**config.mk**
```make
export PLATFORM = asap7
export DESIGN_NAME = microcode_sequencer
export DESIGN_NICKNAME = d
export VERILOG_FILES = /design/src/rtl/microcode_sequencer.sv
export SDC_FILE = /design/constraint.sdc
export NUM_CORES = 1
export LEC_CHECK = 0
export BUFFER_PORTS_ARGS = -buffer_cell BUFx2_ASAP7_75t_R
export CAP_MARGIN = 20
export CORE_MARGIN = 1
export CORE_UTILIZATION = 39
export CORNER = TC
export DETAILED_ROUTE_END_ITERATION = 10
export MAX_ROUTING_LAYER = M5
export PLACE_DENSITY = 0.81
export SYNTH_ARGS = -nofsm -noshare
export SYNTH_HDL_FRONTEND = slang
export SYNTH_SLANG_ARGS = --single-unit
```
**constraint.sdc**
```tcl
# times in ps, capacitances in fF
create_clock -name clk -period 300 [get_ports clk]
set_input_delay 15 -clock clk [delete_from_list [all_inputs] [get_ports clk]]
set_output_delay 15 -clock clk [all_outputs]
set_load 2 [all_outputs]
```
**src/rtl/microcode_sequencer.sv**
```systemverilog
// microcode_sequencer
//   Drives the microcode ROM address {opcode, step} and walks through the
//   microsteps of each instruction. The ROM has a one-cycle registered read,
//   so each microstep is an ISSUE cycle (address presented and sampled)
//   followed by an EXEC cycle (control word returned and forwarded).
//
// Ports
//   clk         system clock, all state on rising edge
//   reset       asynchronous, active-high reset
//   opcode      live opcode from the instruction register
//   rom_data    control word from the ROM, valid the cycle after rom_addr is sampled
//   step_en     run/single-step permit, sampled in ISSUE only
//   resume      leave HALTED (level, sampled in HALTED only)
//   rom_addr    {opcode, step} to the ROM address port
//   ctrl_out    gated control word to the datapath (zero outside EXEC)
//   ctrl_strobe high during EXEC cycles
//   step        current microstep
//   halted      high in HALTED
//   instr_done  one-cycle pulse on the EXEC cycle that ends an instruction
//
// state   | meaning
// --------+-------------------------------------------------------------
// ISSUE   | rom_addr presented; advance to EXEC when step_en is high
// EXEC    | ROM word valid; forward it, then halt / end / next step
// HALTED  | halt bit seen; wait for resume, then restart at step 0

module microcode_sequencer #(
  parameter int STEP_W      = 4,
  parameter int MAX_STEP    = 7,
  parameter int FETCH_STEPS = 2,
  parameter int HLT_BIT     = 15
) (
  input  logic                clk,
  input  logic                reset,
  input  logic [3:0]          opcode,
  input  logic [15:0]         rom_data,
  input  logic                step_en,
  input  logic                resume,
  output logic [STEP_W+3:0]   rom_addr,
  output logic [15:0]         ctrl_out,
  output logic                ctrl_strobe,
  output logic [STEP_W-1:0]   step,
  output logic                halted,
  output logic                instr_done
);

  typedef enum logic [1:0] {
    S_ISSUE  = 2'd0,
    S_EXEC   = 2'd1,
    S_HALTED = 2'd2
  } state_t;

  localparam logic [STEP_W-1:0] LAST_STEP  = STEP_W'(MAX_STEP);
  localparam logic [STEP_W-1:0] FETCH_LAST = STEP_W'(FETCH_STEPS);
  localparam logic [STEP_W-1:0] STEP_ONE   = STEP_W'(1);

  state_t            state_q, state_d;
  logic [STEP_W-1:0] step_q, step_d;

  // An all-zero word only terminates once the fetch steps are behind us;
  // during fetch a zero word is simply an idle microstep.
  logic end_word;
  logic last_step;

  assign end_word  = (rom_data == 16'h0000) && (step_q >= FETCH_LAST);
  assign last_step = (step_q == LAST_STEP);

  // opcode is live; the ROM latches whatever is on the bus at the
  // ISSUE->EXEC edge, so a mid-fetch IR load shows up on the next step.
  assign rom_addr = {opcode, step_q};
  assign step     = step_q;

  always_ff @(posedge clk or posedge reset) begin
    if (reset) begin
      state_q <= S_ISSUE;
      step_q  <= '0;
    end else begin
      state_q <= state_d;
      step_q  <= step_d;
    end
  end

  always_comb begin
    state_d     = state_q;
    step_d      = step_q;
    ctrl_out    = 16'h0000;
    ctrl_strobe = 1'b0;
    halted      = 1'b0;
    instr_done  = 1'b0;

    case (state_q)
      S_ISSUE: begin
        if (step_en) begin
          state_d = S_EXEC;
        end
      end

      S_EXEC: begin
        ctrl_out    = rom_data;
        ctrl_strobe = 1'b1;
        if (rom_data[HLT_BIT]) begin
          // step is kept so the halt address stays visible on rom_addr
          state_d = S_HALTED;
        end else if (end_word || last_step) begin
          instr_done = 1'b1;
          step_d     = '0;
          state_d    = S_ISSUE;
        end else begin
          step_d  = step_q + STEP_ONE;
          state_d = S_ISSUE;
        end
      end

      S_HALTED: begin
        halted = 1'b1;
        if (resume) begin
          step_d  = '0;
          state_d = S_ISSUE;
        end
      end

      default: begin
        step_d  = '0;
        state_d = S_ISSUE;
      end
    endcase
  end

endmodule

```
; ---- Word-level counts from Yosys, hierarchy flattened
; Index checks and enable logic that the tools add are counted.
[totals]
regBits = 6
inputBits = 24
out_inout_bits = 31
[op_classes]
addsub = 1
order_cmp = 1
n_eq_ne = 6
mux = 14
bitwise_logic = 1
reduce_logical = 6
[ops]
columns = op, n
row1 = $logic_not 16->1, 1
row2 = $mux 16, 1
row3 = $mux 4, 3
row4 = $pmux 4 s3, 1
row5 = $mux 2, 3
row6 = $ne 2x2->1 const B, 3
row7 = $pmux 2 s3, 1
row8 = $mux 1, 5
row9 = $add 4x1->4 const B, 1
row10 = $eq 4x3->1 const B, 1
row11 = $ge 4x2->1 const B, 1
row12 = $reduce_and 3->1, 1
row13 = $eq 2x1->1 const B, 1
row14 = $eq 2x2->1 const B, 1
row15 = $logic_not 2->1, 1
row16 = $reduce_and 2->1, 1
row17 = $logic_and 1x1->1, 1
row18 = $logic_or 1x1->1, 1
row19 = $not 1->1, 1

; ---- Depth between registers and ports, before layout
; Gate-level depths: netlist (run 1).
[logic_depth]
depth_word = 6
ltp_mapped = 6

; ---- Least setup slack after synthesis (run 1)
; Ideal clock, no wire load.
[synth_timing]
path_type = reg2reg
start = register state_q[0]
end = register step_q[1], in the netlist step[1]
arrival_time_ps = 204.0
required_ps = 281.2
setup_slack_ps = 77.2
path_stages_with_launch = 7
n_path_buf = 1
period_less_slack_ps = 222.8
path_cell_list = DFFASRHQNx1 > INVx1 > BUFx2 > AND3x1 > AND2x2 > AO21x1 > AO21x2
[synth_between]
elab_chain_cells = 3
word_cells_on_any_way = 8
[synth_lines]
columns = item, line_no
row1 = start: declaration, 57  ; state_t state_q, state_d;
row2 = start signal: assignment, 78  ; state_q <= state_d;
row3 = "$eq 2x1->1, or another cell as far along", 91  ; case (state_q)
row4 = $ne 2x2->1 (no source line) or $not 1->1 (tied branches), -
row5 = $reduce_and 3->1 (no source line), -
row6 = end signal: assignment, 79  ; step_q <= step_d;
row7 = end: declaration, 58  ; logic [STEP_W-1:0] step_q, step_d;
; Several ways; a longest one is shown, not always the timed one.
; A chain may end at the register's enable or synchronous reset.

; ---- Final worst setup path (run 1)
[layout_timing]
start = register step_q[1], in the netlist step[1]
end = output instr_done
[layout_between]
elab_chain_cells = 6
word_cells_on_any_way = 7
[layout_lines]
columns = item, line_no
row1 = $ge 4x2->1, 65  ; assign end_word = (rom_data == 16'h0000) && (step_q >= FETCH_LAST);
row2 = $logic_and 1x1->1, 65
row3 = $logic_or 1x1->1 (*), 104  ; end else if (end_word || last_step) begin
row4 = $mux 1 (*), 104
row5 = $mux 1 (*), 101  ; if (rom_data[HLT_BIT]) begin
row6 = $mux 1 (*), 91
row7 = end: declaration, 44  ; output logic instr_done
; Mark *: on every way between the ends. The rest lies on a longest branch, timed or not.

==> metrics.md, run 1 <==
| Metric | Value |
|---|---|
| RSZ-0062 raised after global routing | false |
| CP endpoint kind | output pin |
| Final worst path period share | between 80% and 90% |
| Max-slew violation count | 0 |
| CTS Buffer Depth | 2 |
| Kind of critical path | register to output pin |
| Status | finished clean |
| P_leak | 10.1 nW |
| Ant. Diodes | 0 |
| Share of layout cells above drive strength 1 | 54.6% |
| Initial Util | 41.2% |
| DIE HEIGHT | 6.49 µm |
| WP data required | about 290 ps |
| Area occupied by multi-input gates | 4.21 µm² |
| Sequential cell area | roughly 2.3 µm² |
| Reg2reg start | state_q[1] |
| # DRC | 0 |
| Slew HR | 81.8% |
| CTS clock-pin slew for the worst setup and hold paths | 11 ps |
| Remaining antenna violation count after routing | 0 |
| RD Place Congestion | 0.539 |
| R2R Path End | step[1] |
| Vias/cell | 5.44 |
| Reg2Reg Depth | 5 |
| Synth Warn # | 1 |
| Final hold vios | 0 |
| Maximum clock rate | 4030 MHz |
| Post-Place Cells | 146 |
| Seq cells post-synth | 6 |
| Async SR Flop Fraction | 100% |
| FP Rows | 16 |
| M4 wire length | about 17 µm |
| Setup tns final | 0 ps |
| Minimum clock period after layout | 248 ps |
| Clk root buf | BUFx2 |
| Final setup fails | 0 |
| Clk_skew | 1.35 ps |
| DP Wirelength | 186 µm |
| Fin cells | 151 |
| Worst VDD drop | 0.00374 V |
| Num CTS Buffers | 3 |
| Core Region | 19.1 µm² |
| Area growth syn-to-layout | 52.0% |
| CTS tree | done |
| First-pass DRT Iterations | 2 |
| Max-cap viol count | 0 |
| R2R Setup Slk | 87 ps |
| XOR/XNOR share of the synthesized area | 0% |
| Cell variety after synth | 17 |
| HP Class | primary input to asynchronous set/reset pin |
| Wl on M2 | ~62 µm |
| Mapped Area | between 7 and 8 µm² |
| Cts repair resizes | 0 |
| M3 WL | 98 µm |
| Compound-Gate Fraction of Synth Area | 13.9% |
| DIE WIDTH | approximately 6.5 µm |
| Worst-path fanout max | 6 |
| Port Buffer Count | 46 |
| Top cells by area, synth | DFFASRHQNx1 29%, AND3x1 22%, BUFx2 12%, OA21x2 5.2%, INVx1 5.0% |
| Vias in the first global route | between 800 and 900 |
| First-pass GRT wire length | roughly 330 µm |
| Worst Max-Slew Pin Slew | 58.2 ps |
| Wirelength per Cell | 1.40 µm |
| Pwr Density | 10,200 mW/mm² |
| Vias | 821 |
| Post-synthesis sequential area ratio | 28.9% |
| Worst skew pair latency | around 35 ps |
| Largest area contributor in the netlist | DFFASRHQNx1 |
| DIE AREA | about 42 µm² |
| Average footprint of a synthesized cell | between 0.1 and 0.15 µm² |
| Main synth FF type | DFFASRHQNx1 |
| Combinational family with the most area after synthesis | simple AND/OR/NAND/NOR gates |
| Fillers | 132 |
| Total grt overflow | 0 |
| Boundary pin count | 55 |
| Gr usage total | between 7 and 8% |
| Worst EP arrival | 233 ps |
| Iter 0 DRT Violations | 11 |
| Synth Instances | 74 |
| Total Power | 0.000122 W |
| Detailed Route WL | 212 µm |
| Adder-cell share of the synthesized area | 0% |
| CP startpoint kind | register |
| Pre-CTS setup slack | 69.9 ps |
| Largest net degree at the start of global routing | 20 |
| H-tree Lvls | 1 |
| Final WS setup | around 52 ps |
| Final nets | 145 |
| CTS Sinks | 6 |
| Yosys top cell area share | 28.9% |
| Simple-gate share of the synthesized area | 39.6% |
-- cells by family (layout without fill, tap and decap cells) --
family / Yosys count / after routing
buffers and inverters: 22 / 62
DFF: 6 / 6
and+or+nand+nor: 34 / 34
AOI/OAI and AO/OA: 11 / 11
other: 1 / 6
-- Yosys cell counts (2+ instances only) --
cell	instances
AND3x1	20
BUFx2	13
INVx1	9
DFFASRHQNx1	6
OA21x2	4
AND2x2	3
AO21x1	3
AO21x2	3
NOR2x1	3
OR4x1	2
OR5x1	2
-- critical path, stage by stage (launching register included) --
cell and delay [ps]:
DFFASRHQNx1 78, AND3x1 26, OR3x2 40, OA21x2 23, NOR2x1 9, BUFx2 21
-- what timing repair did --
item                      4_1_cts  5_1_grt
hold endpoints to repair        7        0
setup buffers                   0        0
hold buffers                    2        0
-- cell type report --
cell class / count / area share (%)
sequential: 6 / 19.0
tap: 32 / 7.80
inverter: 9 / 3.29
tie: 6 / 2.19
timing repair buffer: 50 / 30.7
multi-input combinational: 45 / 35.2
clock buffer: 3 / 1.83
-- how the worst max path moves through the flow --
| stage | startpoint | end | slack [ps] | depth (start not counted) |
|---|---|---|---|---|
| final | step[1] | instr_done | 52 | 5 |
| after global routing | step[1] | instr_done | 46 | 5 |
| after CTS | step[1] | instr_done | 52 | 5 |
| after detailed placement | rom_data[2] | instr_done | 70 | 7 |
| after global placement | rom_data[2] | instr_done | 71 | 7 |
| after floorplan | state_q[0] | step[1] | 77 | 6 |
-- flip-flops by register name (all words and copies together) (netlist names) --
signal,cells
state_q,2
step,4
-- metal layers --
metal | track usage [%] | part of all wire (%) | vias up
M1 | - | - | 332
M2 | 9.92 | 29 | 382
M3 | 11.1 | 46 | 58
M4 | 3.80 | 8.0 | 49
M5 | 5.94 | 16 | 0
M6 | - | 0 | 0
M7 | - | 0 | -
-- report_power, final --
part           switching (W)   total, W  internal, W
clock network     0.00000769  0.0000178    0.0000101
registers         0.00000799  0.0000344    0.0000264
logic              0.0000351  0.0000697    0.0000346
-- cell usage in the layout (no fill, tap or decap) --
master	count
BUFx2	51
OR3x2	1
AO21x2	3
OA21x2	4
BUFx3	2
AO21x1	3
OR5x1	2
OR3x1	1
DFFASRHQNx1	6
AND3x1	20
AND4x1	1
OR4x1	2
AND5x1	1
TIEHIx1	6
INVx1	9
AND2x2	3
NOR2x1	3
OA211x2	1
-- metrics by stage --
step	cell area [µm²]	utilization [%]	hold WS, ps
after global placement	11.6	60.7	26.2
after global routing	12.0	62.6	5.43
after CTS	12.0	62.6	4.72
final	12.0	62.6	5.31
after detailed placement	11.6	60.7	26.1
after floorplan	8.09	-	6.55
Note: power is estimated with default switching activity, not from simulation.
==> run 2: changes to the inputs <==
--- a/config.mk
+++ b/config.mk
@@ -8,11 +8,11 @@
 export BUFFER_PORTS_ARGS = -buffer_cell BUFx2_ASAP7_75t_R
 export CAP_MARGIN = 20
 export CORE_MARGIN = 1
-export CORE_UTILIZATION = 39
+export CORE_UTILIZATION = 35
 export CORNER = TC
 export DETAILED_ROUTE_END_ITERATION = 10
 export MAX_ROUTING_LAYER = M5
-export PLACE_DENSITY = 0.81
+export PLACE_DENSITY = 0.76
 export SYNTH_ARGS = -nofsm -noshare
 export SYNTH_HDL_FRONTEND = slang
 export SYNTH_SLANG_ARGS = --single-unit
==> constraint.sdc (replaced) <==
# times in ps, capacitances in fF
create_clock -name clk -period 210 [get_ports clk]
set_input_delay 10.5 -clock clk [delete_from_list [all_inputs] [get_ports clk]]
set_output_delay 10.5 -clock clk [all_outputs]
set_load 2 [all_outputs]
==> run 2 against run 1 <==
Compared with the run above:
- the flow now finishes with violations (setup timing)
- highest routed layer unchanged
- sequential power rose by 34%
- first-iteration DRC count fell by 9.1%
- non-clock buffer count rose by 11
- register-to-register slack got worse by 92 ps
- via count rose by 5.1%
- critical path type unchanged
==> metrics.md, run 2 (synthesis results as in run 1) <==
| Metric | Value |
|---|---|
| Biggest cell delay along the critical path | 62 ps (was 78 ps) |
| DIE WIDTH | 6.74 µm (was 6.49 µm) |
| Vias in the first global route | 870 (was 805) |
| Clock Power Share | 12.5% (was 14.6%) |
| WP data required | 200 ps (was 285 ps) |
| Status | complete, but fails checks (was finished clean) |
| Final nets | 156 (was 145) |
| Minimum clock period after layout | 217 ps |
| R2R Path End | step[2] (was step[1]) |
| Most common cell after layout, fill and taps aside | BUFx2 (unchanged) |
| Ant. Diodes | 0 (unchanged) |
| Detailed Route WL | 234 µm (was 212 µm) |
| Power share of the sequential group | 22.9% (was 28.2%) |
| Hold Path Sink | state_q[1] |
| Total grt overflow | 0 (unchanged) |
| CP endpoint kind | output pin (unchanged) |
| Pre-CTS setup slack | -10.1 ps (was 69.9 ps) |
| CP most frequent cell | BUFx3 |
| Area occupied by multi-input gates | 4.23 µm² (was 4.21 µm²) |
| Top Family by Delay on Critical Path | flip-flops (unchanged) |
| Wirelength per Cell | 1.43 µm (was 1.40 µm) |
| Kind of critical path | register to output pin (unchanged) |
| Pint | 0.000123 W (was 0.0000711 W) |
| CTS Sinks | 6 (unchanged) |
| Post-Place Cells | 152 (was 146) |
| Core Region | 21.6 µm² (was 19.1 µm²) |
| Reg2reg start | step[1] (was state_q[1]) |
| Max-cap viol count | 0 (unchanged) |
| DIE AREA | 45.5 µm² (was 42.2 µm²) |
| Boundary pin count | 55 (unchanged) |
| Sw frac | 38.8% (was 41.7%) |
| Most frequent cells in the layout | 40 x BUFx2, 20 x BUFx3, 19 x AND3x1, 7 x INVx1 (was 51 x BUFx2, 20 x AND3x1, 9 x INVx1, 6 x DFFASRHQNx1, 6 x TIEHIx1) |
| CP startpoint kind | register (unchanged) |
| Remaining antenna violation count after routing | 0 (unchanged) |
| CTS Buffer Depth | 2 (unchanged) |
| Worst-path fanout max | 2 (was 6) |
| Max-slew violation count | 0 (unchanged) |
| Vias/cell | 5.26 (was 5.44) |
| Final setup fails | 2 (was 0) |
| First-pass GRT wire length | 361 µm (was 330 µm) |
| Iter 0 DRT Violations | 10 (was 11) |
| Worst path buffer plus inverter count | 2 (was 1) |
| Maximum clock rate | roughly 4600 MHz |
| DIE HEIGHT | 6.74 µm (was 6.49 µm) |
| Clk root buf | BUFx2 (unchanged) |
| # DRC | 0 (unchanged) |
| Num CTS Buffers | 3 (unchanged) |
| Hold depth | 3 |
| R2R Setup Slk | -5 ps (was 87 ps) |
| Fin cells | 164 (was 151) |
| Worst EP arrival | 207 ps (was 233 ps) |
| CTS clock-pin slew for the worst setup and hold paths | 12 ps (was 11 ps) |
| Cells along the critical path | BUFx3, OR3x1, OA21x2, NOR2x1, BUFx3 (was AND3x1, OR3x2, OA21x2, NOR2x1, BUFx2) |
| Final hold vios | 0 (unchanged) |
| FP Rows | 17 (was 16) |
| Pwr Density | 15,000 mW/mm² (was 10,200 mW/mm²) |
| Clk_skew | 1.65 ps (was 1.35 ps) |
| HP Class | primary input to register (was primary input to asynchronous set/reset pin) |
| Worst VDD drop | 0.00599 V (was 0.00374 V) |
| Worst Max-Slew Pin Slew | 54.9 ps (was 58.2 ps) |
| Max reg flops | 4 (unchanged) |
| Port Buffer Count | 46 (unchanged) |
| DP Wirelength | 197 µm (was 186 µm) |
| H-tree Lvls | 1 (unchanged) |
| Vias | 863 (was 821) |
| Reg2Reg Depth | 6 (was 5) |
| P_leak | 12.9 nW (was 10.1 nW) |
| Initial Util | 36.5% (was 41.2%) |
| First-pass DRT Iterations | 2 (unchanged) |
| Area growth syn-to-layout | 70.6% (was 52.0%) |
| Slew HR | 82.9% (was 81.8%) |
| Final WS setup | -7.44 ps (was 51.8 ps) |
| Util after Layout | 62.3% (was 62.6%) |
| RSZ-0062 raised after global routing | true (was false) |
| Final worst path period share | 104% |
| Worst skew pair latency | 35 ps (about the same) |
| Comb power frac | 64.6% (was 57.2%) |
| RD Place Congestion | 0.600 (was 0.539) |
| P_sw | 0.0000781 W (was 0.0000508 W) |
| Sequential cell area | 2.27 µm² (unchanged) |
| Share of layout cells above drive strength 1 | 60.8% (was 54.6%) |
| Largest net degree at the start of global routing | 11 (was 20) |
| Fillers | 139 (was 132) |
| CTS tree | done (unchanged) |
| Failing checks | setup timing |
| Gr usage total | 8.47% (was 7.99%) |
| Hold path start | resume |
| CP max-delay cell | DFFASRHQNx1 (unchanged) |
[run 2: cell types whose count changed in the layout (fill, tap and decap cells not counted), sizes merged]
cell  change
BUF      +11
[run 2: power groups by stage]
stage	Combinational (W)	Sequential [W]	Clock, W
after floorplan	0.0000729	0.0000478	0
after global placement	0.000106	0.0000497	0
final	0.000130	0.0000461	0.0000251
after detailed placement	0.000106	0.0000497	0
after global routing	0.000136	0.0000469	0.0000273
after CTS	0.000123	0.0000462	0.0000259
[run 2: timing repair]
| action | 4_1_cts | 5_1_grt |
|---|---|---|
| hold buffers | 3 | 0 |
| pin swaps | 1 | 1 |
| resized for setup | 4 | 18 |
| endpoints found under the setup margin | 10 | 14 |
| setup buffers | 5 | 0 |
| hold endpoints to repair | 7 | 0 |
| gates cloned | 0 | 1 |
[run 2: cell type report]
class / count / share of cell area, %
sequential: 6 / 16.9
timing repair buffer: 61 / 37.5
inverter: 9 / 3.15
tie: 6 / 1.95
multi-input combinational: 45 / 31.5
clock buffer: 3 / 1.63
tap: 34 / 7.38
[run 2: tightest hold or removal path, stage by stage]
cell	delay, ps
BUFx2	13
INVx1	7
AO21x1	20
[run 2: worst max path at each step]
stage                startpoint         end  cells after the start
global route            step[1]  instr_done                      5
floorplan            state_q[0]     step[1]                      6
detailed placement  rom_data[5]  instr_done                      7
CTS                     step[2]  instr_done                      5
finish                  step[1]  instr_done                      5
global placement    rom_data[2]  instr_done                      7
[run 2: stage by stage]
step / hold slack (ps) / TNS, ps / total power [W] / cell area (µm²)
after global routing: 1.81 / -29.6 / 0.000210 / 13.4
final: 2.61 / -12.1 / 0.000201 / 13.4
after CTS: 1.91 / -12.1 / 0.000195 / 13.0
after detailed placement: 21.2 / -19.3 / 0.000156 / 12.0
after global placement: 21.2 / -9.01 / 0.000156 / 12.0
after floorplan: 2.05 / -9.81 / 0.000121 / 8.11
[run 2: layer usage]
metal / vias to the layer above / wire length [µm] / share of wire, % / GRT usage (%)
M7: - / 0 / 0 / -
M6: 0 / 0 / 0 / -
M5: 0 / 25 / 11 / 4.38
M4: 31 / 32 / 14 / 4.76
M3: 60 / 96 / 41 / 11.8
M2: 418 / 79 / 34 / 11.4
M1: 354 / - / - / -
==> run 3: changes to the inputs <==
--- a/config.mk
+++ b/config.mk
@@ -11,8 +11,10 @@
 export CORE_UTILIZATION = 35
 export CORNER = TC
 export DETAILED_ROUTE_END_ITERATION = 10
+export GPL_TIMING_DRIVEN = 0
 export MAX_ROUTING_LAYER = M5
 export PLACE_DENSITY = 0.76
+export SETUP_SLACK_MARGIN = 50.0
 export SYNTH_ARGS = -nofsm -noshare
 export SYNTH_HDL_FRONTEND = slang
 export SYNTH_SLANG_ARGS = --single-unit
==> run 3 against run 2 <==
Compared with the run above:
- the flow still finishes with violations (setup timing)
- clock skew increased by 0.17 ps
- clock-buffer cell count unchanged
- sequential share of layout area decreased by 2.8 points
- power increased by 22%
- maximum frequency decreased by 1.2%
- via count increased by 16%
- sequential power decreased by 4%
- highest routed layer unchanged
==> metrics.md, run 3 (synthesis results as in run 1) <==
| Metric | Value |
|---|---|
| CTS Buffer Depth | 2 (unchanged) |
| Status | complete, but fails checks (unchanged) |
| Clk root buf | BUFx2 (unchanged) |
| Fillers | 113 (was 139) |
| Slew HR | 84.4% (was 82.9%) |
| CTS tree | done (unchanged) |
| CP startpoint kind | register (unchanged) |
| DP Wirelength | 197 µm (about the same) |
| Area growth syn-to-layout | 104% (was 70.6%) |
| # DRC | 0 (unchanged) |
| Setup tns final | -79.1 ps (was -12.1 ps) |
| Maximum clock rate | 4540 MHz (was 4600 MHz) |
| CTS Sinks | 6 (unchanged) |
| Final hold vios | 0 (unchanged) |
| H-tree Lvls | 1 (unchanged) |
| DIE AREA | 45.5 µm² (unchanged) |
| Worst VDD drop | 0.00938 V (was 0.00599 V) |
| Worst-path fanout max | 2 (unchanged) |
| Worst path buffer plus inverter count | 2 (unchanged) |
| Kind of critical path | register to output pin (unchanged) |
| Max-cap viol count | 0 (unchanged) |
| WP data required | 200 ps (about the same) |
| Remaining antenna violation count after routing | 0 (unchanged) |
| First-pass DRT Iterations | 4 (was 2) |
| Final worst path period share | 105% (was 104%) |
| Max-slew violation count | 0 (unchanged) |
| HP Class | primary input to asynchronous set/reset pin (was primary input to register) |
| Fin cells | 183 (was 164) |
| Pwr Density | 15,300 mW/mm² (was 15,000 mW/mm²) |
| Core Region | 21.6 µm² (unchanged) |
| CTS clock-pin slew for the worst setup and hold paths | 12 ps (about the same) |
| Ant. Diodes | 0 (unchanged) |
| Boundary pin count | 55 (unchanged) |
| DIE WIDTH | 6.74 µm (unchanged) |
| DIE HEIGHT | 6.74 µm (unchanged) |
| Final nets | 175 (was 156) |
| Worst skew pair latency | 35 ps (about the same) |
| Cells along the critical path | BUFx3, OR3x1, OA21x2, NOR2x1, BUFx3 (unchanged) |
| RSZ-0062 raised after global routing | true (unchanged) |
| Top Family by Delay on Critical Path | flip-flops (unchanged) |
| Post-Place Cells | 163 (was 152) |
| FP Rows | 17 (unchanged) |
| Most frequent cells in the layout | 36 x BUFx2, 32 x BUFx3, 19 x AND3x1, 13 x BUFx6f (was 40 x BUFx2, 20 x BUFx3, 19 x AND3x1, 7 x INVx1) |
| CP endpoint kind | output pin (unchanged) |
| Largest net degree at the start of global routing | 11 (unchanged) |
| Failing checks | setup timing (unchanged) |
| Clk_skew | 1.82 ps (was 1.65 ps) |
| Iter 0 DRT Violations | 16 (was 10) |
| Most common cell after layout, fill and taps aside | BUFx2 (unchanged) |
| CP most frequent cell | BUFx3 (unchanged) |
| Minimum clock period after layout | 220 ps (was 217 ps) |
| Final setup fails | 18 (was 2) |
| CP max-delay cell | DFFASRHQNx1 (unchanged) |
| Total grt overflow | 0 (unchanged) |
| Detailed Route WL | 272 µm (was 234 µm) |
| Initial Util | 36.5% (unchanged) |
| Worst Max-Slew Pin Slew | 49.9 ps (was 54.9 ps) |
| Gr usage total | 9.82% (was 8.47%) |
| Max reg flops | 4 (unchanged) |
| Port Buffer Count | 50 (was 46) |
| First-pass GRT wire length | 424 µm (was 361 µm) |
| Share of layout cells above drive strength 1 | 68.5% (was 60.8%) |
| Vias | 999 (was 863) |
| Vias in the first global route | 1,014 (was 870) |
| Wirelength per Cell | 1.49 µm (was 1.43 µm) |
| Final WS setup | -10.0 ps (was -7.44 ps) |
| RD Place Congestion | 0.615 (was 0.600) |
| P_leak | 18.2 nW (was 12.9 nW) |
| Num CTS Buffers | 3 (unchanged) |
| Biggest cell delay along the critical path | 64 ps (was 62 ps) |
| Worst EP arrival | 210 ps (was 207 ps) |
| Vias/cell | 5.46 (was 5.26) |
==> run 3: cell count changes in the layout (fill, tap and decap cells not counted), sizes merged <==
| cell | before | now |
|---|---|---|
| BUF | 64 | 83 |
==> run 3: worst min-delay path: cells and delay by family <==
family	cells	cell delay, ps
buffers and inverters	3	54
==> run 3: routing by layer <==
metal  wire, µm  GRT usage (%)  up-vias
M5           24           3.18        0
M4           31           4.86       28
M7            0              -        -
M1            -              -      392
M2           81           12.9      501
M6            0              -        0
M3          134           15.8       78
==> run 3: worst paths after layout <==
check / startpoint / to / slack (ps) / depth (start not counted)
max: step[1] / instr_done / -10 / 5
min: reset / step[1] / 0.5 / 3
max reg2reg: step[1] / step[2] / -10 / 6
min reg2reg: step[3] / step[3] / 86 / 3
max in group asynchronous: reset / state_q[1] / 196 / 3
min in group clk: resume / state_q[1] / 4 / 3
==> run 3: area by class of cell <==
| class | count | area [µm²] | share of cell area [%] |
|---|---|---|---|
| Buffer | 13 | 1.49 | 9.25 |
| Clock buffer | 3 | 0.219 | 1.36 |
| Inverter | 9 | 0.525 | 3.26 |
| Multi-Input combinational cell | 45 | 4.33 | 26.9 |
| Sequential cell | 6 | 2.27 | 14.1 |
| Tap cell | 34 | 0.991 | 6.17 |
| Tie cell | 6 | 0.262 | 1.63 |
| Timing Repair Buffer | 67 | 5.99 | 37.3 |
==> run 3: per-stage QoR <==
stage          power, W  utilization (%)  cell area [µm²]  setup WS, ps  hold WS, ps
6_report       0.000246             74.6             16.1         -10.0        0.501
4_1_cts        0.000224             71.1             15.3         -9.51        0.751
5_1_grt        0.000253             74.6             16.1         -16.1         1.71
2_1_floorplan  0.000121                -             8.12         -6.45         2.05
3_5_place_dp   0.000162             59.2             12.8         -17.7         21.9
3_3_place_gp   0.000161             59.2             12.8         -16.3         21.4
==> run 3: timing repair <==
item	in CTS	in global routing
setup buffers	11	4
endpoints found under the hold margin	7	0
cloned	0	0
hold buffers	2	0
pin swaps	4	5
endpoints found under the setup margin	32	33
resized for setup	44	15
==> run 3: where the power goes <==
part / total, W / switching (W) / internal (W)
clock network: 0.0000256 / 0.0000112 / 0.0000144
logic: 0.000176 / 0.0000738 / 0.000102
registers: 0.0000444 / 0.00000678 / 0.0000377
total: 0.000246 / 0.0000918 / 0.000154
